<file path="src/rtl/mc_ctrl_pkg.sv">
// Shared encodings for the multi-cycle controller: states, opcodes,
// ALU operation codes and datapath mux select values.
package mc_ctrl_pkg;

    localparam int MC_STATE_W = 4;

    typedef enum logic [MC_STATE_W-1:0] {
        S_RST,
        S_FETCH,
        S_DECODE,
        S_MEMADR,
        S_MEMREAD,
        S_MEMWB,
        S_MEMWRITE,
        S_EXECUTER,
        S_EXECUTEI,
        S_ALUWB,
        S_BRANCH,
        S_JAL
    } state_t;

    localparam logic [6:0] OP_LW  = 7'b0000011;
    localparam logic [6:0] OP_SW  = 7'b0100011;
    localparam logic [6:0] OP_R   = 7'b0110011;
    localparam logic [6:0] OP_I   = 7'b0010011;
    localparam logic [6:0] OP_BR  = 7'b1100011;
    localparam logic [6:0] OP_JAL = 7'b1101111;

    localparam logic [2:0] ALU_AND = 3'b000;
    localparam logic [2:0] ALU_OR  = 3'b001;
    localparam logic [2:0] ALU_ADD = 3'b010;
    localparam logic [2:0] ALU_SUB = 3'b110;
    localparam logic [2:0] ALU_SLT = 3'b111;

    localparam logic [1:0] ALUOP_ADD   = 2'b00;
    localparam logic [1:0] ALUOP_SUB   = 2'b01;
    localparam logic [1:0] ALUOP_FUNCT = 2'b10;

    localparam logic [2:0] F3_BEQ = 3'b000;
    localparam logic [2:0] F3_BNE = 3'b001;

    localparam logic [1:0] RES_ALUOUT    = 2'b00;
    localparam logic [1:0] RES_DATA      = 2'b01;
    localparam logic [1:0] RES_ALURESULT = 2'b10;

    localparam logic [1:0] SRCA_PC    = 2'b00;
    localparam logic [1:0] SRCA_OLDPC = 2'b01;
    localparam logic [1:0] SRCA_RD1   = 2'b10;

    localparam logic [1:0] SRCB_WD   = 2'b00;
    localparam logic [1:0] SRCB_IMM  = 2'b01;
    localparam logic [1:0] SRCB_FOUR = 2'b10;

endpackage

</file>
<file path="src/rtl/alu_decoder.sv">
// Combinational ALU control decode from ALUOp, funct3, op[5] and funct7b5.
// The illegal flag marks funct3 values this ALU cannot execute for R/I-type.
import mc_ctrl_pkg::*;

module alu_decoder (
    input  logic [1:0] alu_op,
    input  logic [2:0] funct3,
    input  logic       op_b5,
    input  logic       funct7b5,
    output logic [2:0] alu_control,
    output logic       illegal
);

    always_comb begin
        illegal = 1'b0;
        case (funct3)
            3'b000, 3'b010, 3'b110, 3'b111: illegal = 1'b0;
            default:                         illegal = 1'b1;
        endcase
    end

    // Only register-register ops with instr[30] set subtract; addi ignores it.
    always_comb begin
        alu_control = ALU_ADD;
        case (alu_op)
            ALUOP_ADD: alu_control = ALU_ADD;
            ALUOP_SUB: alu_control = ALU_SUB;
            ALUOP_FUNCT: begin
                case (funct3)
                    3'b000:  alu_control = (op_b5 & funct7b5) ? ALU_SUB : ALU_ADD;
                    3'b010:  alu_control = ALU_SLT;
                    3'b110:  alu_control = ALU_OR;
                    3'b111:  alu_control = ALU_AND;
                    default: alu_control = ALU_ADD;
                endcase
            end
            default: alu_control = ALU_ADD;
        endcase
    end

endmodule

</file>
<file path="src/rtl/mc_controller.sv">
// Multi-cycle control unit: sequences each instruction through its states and
// drives datapath selects, write enables and the ALU control code.
import mc_ctrl_pkg::*;

module mc_controller #(
    parameter bit EN_BNE  = 1'b1,
    parameter int STATE_W = MC_STATE_W
) (
    input  logic       clk,
    input  logic       rst_n,
    input  logic [6:0] op,
    input  logic [2:0] funct3,
    input  logic       funct7b5,
    input  logic       Zero,
    output logic       PCWrite,
    output logic       AdrSrc,
    output logic       MemWrite,
    output logic       IRWrite,
    output logic [1:0] ResultSrc,
    output logic [1:0] ALUSrcA,
    output logic [1:0] ALUSrcB,
    output logic       RegWrite,
    output logic [2:0] ALUControl,
    output logic       IllegalInstr,
    output logic       InstrDone
);

    logic [STATE_W-1:0] state_q;
    state_t             state;
    state_t             next_state;
    logic [1:0]         alu_op;
    logic               pc_update;
    logic               branch;
    logic               taken;
    logic               funct_illegal;
    logic               branch_ok;

    always_ff @(posedge clk or negedge rst_n) begin
        if (!rst_n) state_q <= STATE_W'(S_RST);
        else        state_q <= STATE_W'(next_state);
    end

    assign state = state_t'(state_q[MC_STATE_W-1:0]);

    alu_decoder u_alu_decoder (
        .alu_op      (alu_op),
        .funct3      (funct3),
        .op_b5       (op[5]),
        .funct7b5    (funct7b5),
        .alu_control (ALUControl),
        .illegal     (funct_illegal)
    );

    assign branch_ok = (funct3 == F3_BEQ) || (EN_BNE && (funct3 == F3_BNE));
    assign taken     = (funct3 == F3_BNE) ? ~Zero : Zero;
    // Zero feeds PCWrite combinationally so the branch resolves in one cycle.
    assign PCWrite   = pc_update | (branch & taken);

    always_comb begin
        next_state   = S_FETCH;
        AdrSrc       = 1'b0;
        MemWrite     = 1'b0;
        IRWrite      = 1'b0;
        ResultSrc    = RES_ALUOUT;
        ALUSrcA      = SRCA_PC;
        ALUSrcB      = SRCB_WD;
        RegWrite     = 1'b0;
        IllegalInstr = 1'b0;
        InstrDone    = 1'b0;
        alu_op       = ALUOP_ADD;
        pc_update    = 1'b0;
        branch       = 1'b0;
        case (state)
            S_RST: next_state = S_FETCH;
            S_FETCH: begin
                IRWrite    = 1'b1;
                ALUSrcA    = SRCA_PC;
                ALUSrcB    = SRCB_FOUR;
                ResultSrc  = RES_ALURESULT;
                pc_update  = 1'b1;
                next_state = S_DECODE;
            end
            S_DECODE: begin
                ALUSrcA = SRCA_OLDPC;
                ALUSrcB = SRCB_IMM;
                case (op)
                    OP_LW, OP_SW: next_state = S_MEMADR;
                    OP_R: begin
                        next_state   = funct_illegal ? S_FETCH : S_EXECUTER;
                        IllegalInstr = funct_illegal;
                    end
                    OP_I: begin
                        next_state   = funct_illegal ? S_FETCH : S_EXECUTEI;
                        IllegalInstr = funct_illegal;
                    end
                    OP_BR: begin
                        next_state   = branch_ok ? S_BRANCH : S_FETCH;
                        IllegalInstr = ~branch_ok;
                    end
                    OP_JAL:  next_state = S_JAL;
                    default: begin
                        next_state   = S_FETCH;
                        IllegalInstr = 1'b1;
                    end
                endcase
            end
            S_MEMADR: begin
                ALUSrcA    = SRCA_RD1;
                ALUSrcB    = SRCB_IMM;
                next_state = (op == OP_LW) ? S_MEMREAD : S_MEMWRITE;
            end
            S_MEMREAD: begin
                AdrSrc     = 1'b1;
                next_state = S_MEMWB;
            end
            S_MEMWB: begin
                ResultSrc = RES_DATA;
                RegWrite  = 1'b1;
                InstrDone = 1'b1;
            end
            S_MEMWRITE: begin
                AdrSrc    = 1'b1;
                MemWrite  = 1'b1;
                InstrDone = 1'b1;
            end
            S_EXECUTER: begin
                ALUSrcA    = SRCA_RD1;
                ALUSrcB    = SRCB_WD;
                alu_op     = ALUOP_FUNCT;
                next_state = S_ALUWB;
            end
            S_EXECUTEI: begin
                ALUSrcA    = SRCA_RD1;
                ALUSrcB    = SRCB_IMM;
                alu_op     = ALUOP_FUNCT;
                next_state = S_ALUWB;
            end
            S_ALUWB: begin
                RegWrite  = 1'b1;
                InstrDone = 1'b1;
            end
            S_BRANCH: begin
                ALUSrcA   = SRCA_RD1;
                ALUSrcB   = SRCB_WD;
                alu_op    = ALUOP_SUB;
                branch    = 1'b1;
                InstrDone = 1'b1;
            end
            S_JAL: begin
                ALUSrcA    = SRCA_OLDPC;
                ALUSrcB    = SRCB_FOUR;
                pc_update  = 1'b1;
                next_state = S_ALUWB;
            end
            default: next_state = S_FETCH;
        endcase
    end

endmodule

</file>
<file path="config.mk">
export PLATFORM = ihp-sg13g2
export DESIGN_NAME = mc_controller
export DESIGN_NICKNAME = d
export VERILOG_FILES = /design/src/rtl/mc_ctrl_pkg.sv /design/src/rtl/alu_decoder.sv /design/src/rtl/mc_controller.sv
export SDC_FILE = /design/constraint.sdc
export NUM_CORES = 1
export LEC_CHECK = 0
export ABC_AREA = 1
export BUFFER_PORTS_ARGS = -buffer_cell sg13g2_buf_2
export CAP_MARGIN = 20
export CORE_AREA = 20 20 83 86
export DETAILED_ROUTE_END_ITERATION = 7
export DIE_AREA = 0 0 103 106
export PLACE_DENSITY = 0.55
export SLEW_MARGIN = 25
export SYNTH_ARGS = -nofsm -noshare
export SYNTH_HDL_FRONTEND = slang
export SYNTH_HIERARCHICAL = 1
export SYNTH_SLANG_ARGS = --single-unit
</file>
<file path="constraint.sdc">
create_clock -name clk -period 1.6 [get_ports clk]
set_input_delay 0.32 -clock clk [delete_from_list [all_inputs] [get_ports clk]]
set_output_delay 0.32 -clock clk [all_outputs]
set_load 0.01 [all_outputs]
</file>
# Word-level counts from Yosys, hierarchy flattened
# Index checks and enable logic that the tools add are counted.
# word_totals
regBits	4
input_bits	14
out_inout_bits	16
elab_cells	68
# op_classes
eq_ne	23
n_mux	24
bitwise	5
n_reduce_logical	15
# op_table
operator	n
$pmux 4 s5	2
$eq 4x3->1 const B	4
$eq 4x4->1 const B	4
$pmux 2 s2	4
$eq 7x6->1 const B	2
$eq 7x7->1 const B	2
$reduce_or 2->1	7
$pmux 3 s4	1
$reduce_or 4->1	3
$mux 1	10
$reduce_or 3->1	3
$eq 4x2->1 const B	2
$mux 4	2
$eq 7x2->1 const B	1
$eq 7x5->1 const B	1
$eq 3x3->1 const B	2
$mux 3	2
$pmux 3 s2	1
$eq 4x1->1 const B	1
$eq 3x1->1 const B	1
$eq 3x2->1 const B	1
$logic_not 3->1	1
$pmux 1 s3	1
$and 1x1->1	2
6 further kinds	7

# Logic depth before layout (Yosys ltp)
# Gate-level depths: netlist (run 1).
# depth
depth_word	5
depth_mapped	9
mapped_depth_nobuf	9

# Hierarchy
# Netlist (run 1), hierarchy kept.
# modules_own_cells
module	n_inst	cells_each	area_each_um2	seq_area_each_um2
mc_controller	1	94	903.6	196.0
alu_decoder	1	17	141.5	0.0

# Worst setup path after synthesis (run 1)
# OpenSTA, ideal clock, no wires.
# synth_timing
path_kind	reg2out
from	reg state_q[3], in the netlist state[3]
to	out ALUControl[2]
t_arrival_ns	0.768
required_time_ns	1.280
path_slack_ns	0.512
path_stages_with_launch	9
path_buffers	0
cell_sequence	dfrbpq_1 -> inv_2 -> nor2_1 -> nand3_1 -> o21ai_1 -> nand2_2 -> nor2_2 -> nand2_1 -> nand2_1
# synth_between
elab_chain_cells	5
elab_cells_between_ends	8
classes_between	eq/ne (5); mux (2); reduce/logical (1)
# synth_rtl
element	line_no	rtl
from (decl)	mc_controller.sv:28	logic [STATE_W-1:0] state_q;
from (signal assigned)	mc_controller.sv:39	if (!rst_n) state_q <= STATE_W'(S_RST);
from (signal assigned)	mc_controller.sv:40	else state_q <= STATE_W'(next_state);
$eq 4x4->1 / $eq 4x3->1 (equally long branches)	mc_controller.sv:73	case (state)
$reduce_or 2->1 (no source line)	-	
$pmux 2 s2 (*)	mc_controller.sv:73	
via alu_op[1]	mc_controller.sv:31	logic [1:0] alu_op;
$eq 2x2->1 / $eq 2x1->1 (equally long branches)	alu_decoder.sv:25	case (alu_op)
$pmux 3 s2 (*)	alu_decoder.sv:25	
to (decl)	mc_controller.sv:23	output logic [2:0] ALUControl,
# Mark *: on every way through the listed nets, which the timed path passes. The rest lies on a longest branch.

# Worst setup path in the final report (run 1)
# layout_timing
from	reg state_q[2], in the netlist state[2]
to	out ALUControl[2]
# Same word-level chain as after synthesis.

==> results of run 1 <==
-- kinds of logic (layout without fill, tap and decap cells) --
group                     count (synthesis)  count (layout)  synth area share
and+or+nand+nor                          80              80             0.623
buffers and inverters                    21              52             0.128
AOI/OAI and AO/OA                         5               5            0.0469
DFF                                       4               4             0.188
xor gates and xnor gates                  1               1            0.0139
-- power breakdown --
part / internal, uW / total [uW] / switching, uW
logic: 222 / 501 / 279
clock network: 36.5 / 61.3 / 24.6
registers: 205 / 231 / 26.0
-- path summary, 6_finish.rpt --
check,start,to,slack (ns)
max in group asynchronous,rst_n,state[1]$_DFF_PN0_,1.20
min,rst_n,state[2]$_DFF_PN0_,0.38
max,state[2]$_DFF_PN0_,ALUControl[2],0.17
max reg2reg,state[2]$_DFF_PN0_,state[3]$_DFF_PN0_,0.74
min reg2reg,state[1]$_DFF_PN0_,state[2]$_DFF_PN0_,0.39
min in group clk,state[1]$_DFF_PN0_,state[2]$_DFF_PN0_,0.39
-- layout make-up --
| class | count | area [um2] |
|---|---|---|
| inverter | 20 | 127 |
| timing repair buffer | 29 | 263 |
| multi-input combinational | 86 | 719 |
| sequential | 4 | 196 |
| clock buffer | 3 | 27.2 |
| fill | 292 | 2440 |
-- per-layer routing --
metal | part of all wire | vias up
Metal4 | 0.0027 | 0
Metal2 | 0.49 | 286
Metal1 | - | 395
Metal5 | 0 | -
Metal3 | 0.51 | 4
-- cells in the mapped netlist (all sizes together) (3+ instances only) --
cell type and instances:
nand3 7, nor3 3, a21oi 3, nand2 34, dfrbpq 4, inv 20
nor2 26, nor2b 3, nand2b 6
-- worst reg2reg max path: stages, from the launching register on --
cell and delay (ns):
dfrbpq_1 0.19, inv_1 0.06, nor2_1 0.09, inv_1 0.08
o21ai_1 0.21, nor2b_1 0.07, nand2_1 0.05
-- stage by stage --
stage / hold slack [ns] / power [uW] / std cells / instance area [um2]
3_5_place_dp: 0.381 / 744 / 139 / 1300
4_1_cts: 0.380 / 809 / 142 / 1330
2_1_floorplan: 0.350 / 540 / 111 / 1050
3_3_place_gp: 0.387 / 744 / 139 / 1300
6_report: 0.381 / 793 / 142 / 1330
5_1_grt: 0.376 / 869 / 142 / 1330
-- layout by cell type (no fill, tap or decap), types with 2 or more instances in the layout --
master	netlist	final
nor2b_1	3	3
nor3_1	3	3
nand3_1	7	7
a21oi_1	3	3
buf_2	0	32
inv_4	2	2
inv_1	14	14
nor2_1	23	22
nor2_2	3	4
nand2_1	30	30
nand2b_1	5	5
inv_2	4	4
dfrbpq_1	4	4
nand2_2	4	4
-- repair_timing --
action                                 CTS  global route
hold buffers                             0             0
setup buffers                            0             0
endpoints found under the hold margin    0             0
gates resized for setup                  0             1
setup endpoints to repair                0             1
==> results.py, run 1 <==
metrics = {
    "timing": {
        "report.final.hold_viol_count": 0,
        "clock.fmax_mhz": 697,
        "finalCriticalPeriod_ns": 1.43,
        "setup_tns_ns": 0,
        "worst_pin_slew_ns": 0.217,
        "final-setup-viol-count": 0,
        "finalMaxSlewViolations": 0,
        "fin_ws_ns": 0.166,
        "period_share": 0.896,
        "drv_fanout": 0,
        "rsz0062_at_grt": "false",
        "timing.slew.headroom": 0.913,
        "skew_ns": 0.00258,
    },
    "synthesis": {
        "synth_top_cell_by_area": "nand2_1",
        "synthDistinctLibCells": 19,
        "ys.flop_type": "dfrbpq_1",
        "synth_area_leaders": "nand2_1, dfrbpq_1, nor2_1",
        "syn_avg_cell_area_um2": 9.42,
        "synth_seq_area_share": 0.188,
        "syn_inst": 111,
        "yosysTopAreaCellShare": 0.208,
        "synth_area_mm2": 0.00105,
        "ys_ff_latch": 4,
        "synth_nets": 125,
        "yosys_warnings": 4,
    },
    "die": {
        "core-area_mm2": 0.00377,
        "initial_core_util": 0.277,
        "die_area_mm2": 0.0109,
        "rows": 16,
        "tap_cells": 0,
        "die_x_um": 103,
        "fp.dieH_um": 106,
        "ios": 30,
    },
    "status": {
        "status": "complete, no violations",
    },
    "route": {
        "postRouteWirelength_um": 2570,
        "drtAntennaViolNets": 0,
        "wl_per_cell_um": 18.1,
        "drtPass1Iterations": 3,
        "wl_metal2_um": 1250,
        "drc_errors": 0,
        "viasPerCell": 4.82,
        "wl_metal4_um": 7,
        "drt-initial-drc-count": 24,
        "route.metal3.wl_um": 1310,
        "vias": 685,
    },
    "setup_path": {
        "end_kind": "output pin",
        "path_delay_family": "simple AND/OR/NAND/NOR gates",
        "arrival_ns": 1.11,
        "cp_num_buf_inv": 3,
        "path_cells": "inv_1 -> nor2_1 -> inv_1 -> o21ai_1 -> nand2_2 -> nor2_2 -> nand2_1 -> nand2_1 -> buf_2",
        "crit_cells": 9,
        "critical_path.slowest_cell": "o21ai_1",
        "ff2ff_path_depth": 6,
        "slowest_delay_ns": 0.21,
        "start_kind": "flip-flop",
        "path_max_fanout": 4,
        "cp.required_ns": 1.28,
        "critPathKind": "flip-flop to output pin",
    },
    "global_routing": {
        "antenna_found_initial": 0,
        "use_metal3": 0.0629,
        "overflow": 0,
        "grt_use_total": 0.0339,
        "grt_util_metal4": 0,
        "grt_max_degree": 7,
        "metal2_usage": 0.0740,
        "grt_pass1_wl_um": 4150,
        "grt.busiest_layer": "Metal2",
        "grt_pass1_vias": 730,
    },
    "place": {
        "portBuffers": 29,
        "place_ws_ns": 0.278,
        "gp_congestion": 0.519,
        "dp_hpwl_um": 2280,
    },
    "power_and_ir_drop": {
        "peakVddDrop_uv": 1740,
        "power_density_mw_per_mm2": 596,
        "p_leak_uw": 0.151,
    },
    "hold_path": {
        "hold_class": "input port to async pin",
    },
    "layout": {
        "final_core_util": 0.353,
        "largest_register_ffs": 4,
        "n_antenna_cell": 0,
        "layout-drive-gt1-share": 0.331,
        "layout.nets": 158,
        "area_growth_pct": 27.4,
    },
    "clock_tree": {
        "clk_latency_ns": 0.14,
        "cts_tree": "built",
        "numCtsBuffers": 3,
        "clockBufferDepth": 2,
        "cts_root_buf": "buf_2",
        "clkTransAtPathRegs_ns": 0.03,
        "cts.htree.levels": 1,
        "cts.sinks": 4,
    },
    "run": {
        "maxCapViolCount": 0,
    },
}
Note: power is estimated with default switching activity, not from simulation.
==> run 2, diff against run 1 <==
==> constraint.sdc (replaced) <==
create_clock -name clk -period 1.6 [get_ports clk]
set_input_delay 0.32 -clock clk [delete_from_list [all_inputs] [get_ports clk]]
set_output_delay 0.32 -clock clk [all_outputs]
set_load 0.05 [all_outputs]
==> results.py, run 2 (synthesis gave the netlist of run 1 again) <==
metrics = {
    "status": {
        "status": "complete, no violations",
    },
    "layout": {
        "postLayoutCellArea_mm2": 0.00134,
        "area_growth_pct": 28.6,
        "layout.nets": 160,
        "n_fill_cell": 281,
        "final_cell_mix": "buf_2, nand2_1, nor2_1",
        "final_common_cell": "buf_2",
        "final_core_util": 0.356,
        "stdcell_count": 144,
        "n_antenna_cell": 0,
        "largest_register_ffs": 4,
        "layout-drive-gt1-share": 0.326,
    },
    "clock_tree": {
        "cts_tree": "built",
        "numCtsBuffers": 3,
        "clkTransAtPathRegs_ns": 0.03,
        "cts.htree.levels": 1,
        "cts_resized": 0,
        "cts.sinks": 4,
        "cts_root_buf": "buf_2",
        "clk_latency_ns": 0.13,
        "clockBufferDepth": 2,
    },
    "die": {
        "initial_core_util": 0.277,
        "core-area_mm2": 0.00377,
        "tap_cells": 0,
        "fp.dieH_um": 106,
        "rows": 16,
        "die_area_mm2": 0.0109,
        "ios": 30,
        "die_x_um": 103,
    },
    "power_and_ir_drop": {
        "power_density_mw_per_mm2": 789,
        "p_clk_frac": 0.056,
        "p_leak_uw": 0.153,
        "p_comb_frac": 0.726,
        "seqPwrFrac": 0.217,
        "switching_share": 0.551,
        "internal_power_uw": 476,
        "switchingPower_uw": 585,
        "finalPower_uw": 1060,
        "peakVddDrop_uv": 3340,
    },
    "route": {
        "drtPass1Iterations": 4,
        "viasPerCell": 4.63,
        "drtAntennaViolNets": 0,
        "drt-initial-drc-count": 26,
        "drc_errors": 0,
        "postRouteWirelength_um": 2530,
        "vias": 666,
        "wl_per_cell_um": 17.5,
    },
    "timing": {
        "report.final.hold_viol_count": 0,
        "timing.slew.headroom": 0.942,
        "skew_ns": 0.000461,
        "worst_pin_slew_ns": 0.145,
        "period_share": 0.894,
        "drv_fanout": 0,
        "finalMaxSlewViolations": 0,
        "clock.fmax_mhz": 699,
        "setup_tns_ns": 0,
        "final-setup-viol-count": 0,
        "rsz0062_at_grt": "false",
        "finalCriticalPeriod_ns": 1.43,
    },
    "run": {
        "maxCapViolCount": 0,
    },
    "place": {
        "place_inst": 140,
        "portBuffers": 29,
        "place_area_mm2": 0.00131,
        "dp_hpwl_um": 2260,
        "gp_congestion": 0.538,
    },
    "setup_path": {
        "ff2ff_setup_slack_ns": 0.77,
        "end_kind": "output pin",
        "path_delay_family": "buffers and inverters",
        "path_max_fanout": 4,
        "path_cells": "inv_1 -> nor2_1 -> inv_1 -> o21ai_1 -> buf_2 -> nand2_2 -> nor2_2 -> nand2_1 -> nand2_1 -> buf_2",
        "critPathKind": "flip-flop to output pin",
        "arrival_ns": 1.11,
        "cp_num_buf_inv": 4,
        "cp.required_ns": 1.28,
        "slowest_delay_ns": 0.18,
        "start_kind": "flip-flop",
        "critical_path.slowest_cell": "dfrbpq_1",
    },
    "global_routing": {
        "grt_pass1_vias": 729,
        "overflow": 0,
        "antenna_found_initial": 0,
        "grt_pass1_wl_um": 4230,
        "grt_use_total": 0.0340,
        "grt_max_degree": 7,
    },
    "hold_path": {
        "hold_class": "input port to async pin",
    },
}
## run 2: cell types whose count changed in the layout (fill, tap and decap cells not counted)
cell    delta
nor2_1     +1
buf_1      +1
nor2_2     -1
buf_2      +1
## run 2: final timing paths
| path | from | endpoint | cells past startpoint |
|---|---|---|---|
| min in group clk | state[1]$_DFF_PN0_ | state[2]$_DFF_PN0_ | 3 |
| worst min register to register | state[1]$_DFF_PN0_ | state[2]$_DFF_PN0_ | 3 |
| worst max register to register | state[1]$_DFF_PN0_ | state[1]$_DFF_PN0_ | 8 |
| worst max-delay path | state[2]$_DFF_PN0_ | ALUControl[2] | 10 |
| max in group asynchronous | rst_n | state[1]$_DFF_PN0_ | 1 |
| worst min-delay path | rst_n | state[2]$_DFF_PN0_ | 1 |
## run 2: worst reg2reg max path, delay by kind of cell, from the launching register on
| family | cells | stage delay, ns |
|---|---|---|
| buffers and inverters | 1 | 0.04 |
| flip-flops | 1 | 0.21 |
| AND/OR/NAND/NOR | 7 | 0.48 |
## run 2: layer usage
metal / wire (um) / vias up / GRT usage
Metal1: - / 398 / -
Metal2: 1270 / 266 / 0.0782
Metal5: 0 / - / 0
Metal4: 0 / 0 / 0
Metal3: 1260 / 2 / 0.0602
## run 2: power by group through the flow
stage / sequential, uW / combinational [uW] / clock [uW]
2_1_floorplan: 226 / 573 / 0
3_3_place_gp: 231 / 780 / 0
3_5_place_dp: 232 / 781 / 0
4_1_cts: 231 / 783 / 62.0
5_1_grt: 236 / 837 / 70.1
6_report: 230 / 770 / 59.8
## run 2: layout make-up
| cell class | instances | area [um2] | share of cell area |
|---|---|---|---|
| Multi-Input combinational cell | 86 | 715 | 0.532 |
| Timing Repair Buffer | 31 | 279 | 0.208 |
| Sequential cell | 4 | 196 | 0.146 |
| Inverter | 20 | 127 | 0.0945 |
| Clock buffer | 3 | 27.2 | 0.0202 |
## run 2: through the flow
step | hold WS [ns] | worst slack, ns
floorplan | 0.350 | 0.0152
global placement | 0.391 | 0.248
detailed placement | 0.391 | 0.246
CTS | 0.383 | 0.0905
global route | 0.372 | 0.0249
finish | 0.382 | 0.169
## run 2: repair_timing
item,4_1_cts,5_1_grt
endpoints found under the setup margin,0,1
hold buffers,0,0
setup buffers,0,1
==> run 3, diff against run 2 <==
==> constraint.sdc (replaced) <==
create_clock -name clk -period 1.6 [get_ports clk]
set_input_delay 0 -clock clk [delete_from_list [all_inputs] [get_ports clk]]
set_output_delay 0 -clock clk [all_outputs]
set_load 0.05 [all_outputs]
==> results.py, run 3 (synthesis gave the netlist of run 1 again) <==
metrics = {
    "power_and_ir_drop": {
        "switchingPower_uw": 588,
        "power_density_mw_per_mm2": 796,
        "switching_share": 0.556,
        "p_comb_frac": 0.721,
        "peakVddDrop_uv": 2070,
        "p_leak_uw": 0.152,
        "p_clk_frac": 0.059,
        "seqPwrFrac": 0.220,
        "internal_power_uw": 469,
    },
    "die": {
        "tap_cells": 0,
        "fp.dieH_um": 106,
        "ios": 30,
        "initial_core_util": 0.277,
        "rows": 16,
        "die_x_um": 103,
        "core-area_mm2": 0.00377,
        "die_area_mm2": 0.0109,
    },
    "setup_path": {
        "path_max_fanout": 4,
        "timing.rr.end": "state[3]$_DFF_PN0_",
        "arrival_ns": 1.19,
        "critPathKind": "flip-flop to output pin",
        "ff2ff_path_depth": 6,
        "end_kind": "output pin",
        "r2r_start": "state[3]$_DFF_PN0_",
        "cp.required_ns": 1.60,
        "ff2ff_setup_slack_ns": 0.71,
        "start_kind": "flip-flop",
    },
    "timing": {
        "hold_slack_ns": 0.0559,
        "report.final.hold_viol_count": 0,
        "skew_ns": 0.00499,
        "rsz0062_at_grt": "false",
        "period_share": 0.741,
        "timing.slew.headroom": 0.914,
        "finalCriticalPeriod_ns": 1.19,
        "final-setup-viol-count": 0,
        "setup_tns_ns": 0,
        "drv_fanout": 0,
        "clock.fmax_mhz": 843,
        "finalMaxSlewViolations": 0,
        "worst_pin_slew_ns": 0.215,
    },
    "run": {
        "maxCapViolCount": 0,
    },
    "clock_tree": {
        "numCtsBuffers": 3,
        "cts_hold_buf": 0,
        "cts_resized": 0,
        "cts_tree": "built",
        "clockBufferDepth": 2,
        "cts.htree.levels": 1,
        "cts_setup_buffers": 0,
        "clkTransAtPathRegs_ns": 0.03,
        "cts_root_buf": "buf_2",
        "cts.sinks": 4,
        "clk_latency_ns": 0.14,
    },
    "layout": {
        "n_fill_cell": 290,
        "final_core_util": 0.352,
        "largest_register_ffs": 4,
        "final_cell_mix": "buf_2, nand2_1, nor2_1",
        "stdcell_count": 142,
        "layout.nets": 158,
        "layout-drive-gt1-share": 0.324,
        "n_antenna_cell": 0,
        "final_common_cell": "buf_2",
        "area_growth_pct": 27.1,
    },
    "global_routing": {
        "antenna_found_initial": 0,
        "grt_pass1_wl_um": 4140,
        "overflow": 0,
        "grt_pass1_vias": 714,
        "grt_use_total": 0.0339,
        "grt_util_metal4": 0,
        "grt.busiest_layer": "Metal2",
        "metal2_usage": 0.0800,
        "use_metal3": 0.0586,
        "grt_max_degree": 7,
    },
    "hold_path": {
        "hold_class": "input port to async pin",
    },
    "route": {
        "wl_per_cell_um": 18.0,
        "drtAntennaViolNets": 0,
        "drt-initial-drc-count": 29,
        "postRouteWirelength_um": 2550,
        "drc_errors": 0,
        "drtPass1Iterations": 4,
        "vias": 706,
        "viasPerCell": 4.97,
    },
    "status": {
        "status": "complete, no violations",
    },
    "place": {
        "place_inst": 139,
        "dp_hpwl_um": 2240,
        "gp_congestion": 0.550,
        "portBuffers": 29,
    },
}
[run 3: per-layer routing]
| metal | vias to the layer above | wire length [um] |
|---|---|---|
| Metal4 | 0 | 21 |
| Metal3 | 6 | 1270 |
| Metal1 | 400 | - |
| Metal5 | - | 0 |
| Metal2 | 300 | 1250 |
[run 3: worst max-delay path: stages, from the launching register on]
cell and delay, ns:
dfrbpq_1 0.19, inv_2 0.04, nor2_1 0.15, nand3_1 0.14, o21ai_1 0.13, nand2_2 0.11, nor2_2 0.06, nand2_1 0.05
nand2_1 0.04, buf_2 0.14
[run 3: power groups by stage]
stage / Clock (uW) / Combinational (uW) / Sequential (uW)
2_1_floorplan: 0 / 573 / 226
3_3_place_gp: 0 / 776 / 234
3_5_place_dp: 0 / 778 / 233
4_1_cts: 63.3 / 781 / 232
5_1_grt: 67.4 / 822 / 237
6_report: 62.5 / 762 / 232
[run 3: area by class of cell]
| class | instances | area (um2) | share of cell area |
|---|---|---|---|
| Multi-Input combinational cell | 86 | 715 | 0.538 |
| Timing Repair Buffer | 29 | 263 | 0.198 |
| Sequential cell | 4 | 196 | 0.148 |
| Inverter | 20 | 127 | 0.0956 |
| Clock buffer | 3 | 27.2 | 0.0205 |
[run 3: how the worst max path moves through the flow]
stage,from,to
global placement,state[3]$_DFF_PN0_,ALUControl[2]
floorplan,state[0]$_DFF_PN0_,PCWrite
CTS,state[3]$_DFF_PN0_,ALUControl[2]
global route,state[3]$_DFF_PN0_,ALUControl[2]
detailed placement,state[3]$_DFF_PN0_,ALUControl[2]
finish,state[3]$_DFF_PN0_,ALUControl[2]
[run 3: stage by stage]
stage | setup WS (ns) | power [uW] | instance area, um2
floorplan | 0.335 | 800 | 1050
global placement | 0.570 | 1010 | 1300
detailed placement | 0.559 | 1010 | 1300
CTS | 0.404 | 1080 | 1330
global route | 0.223 | 1130 | 1330
finish | 0.414 | 1060 | 1330
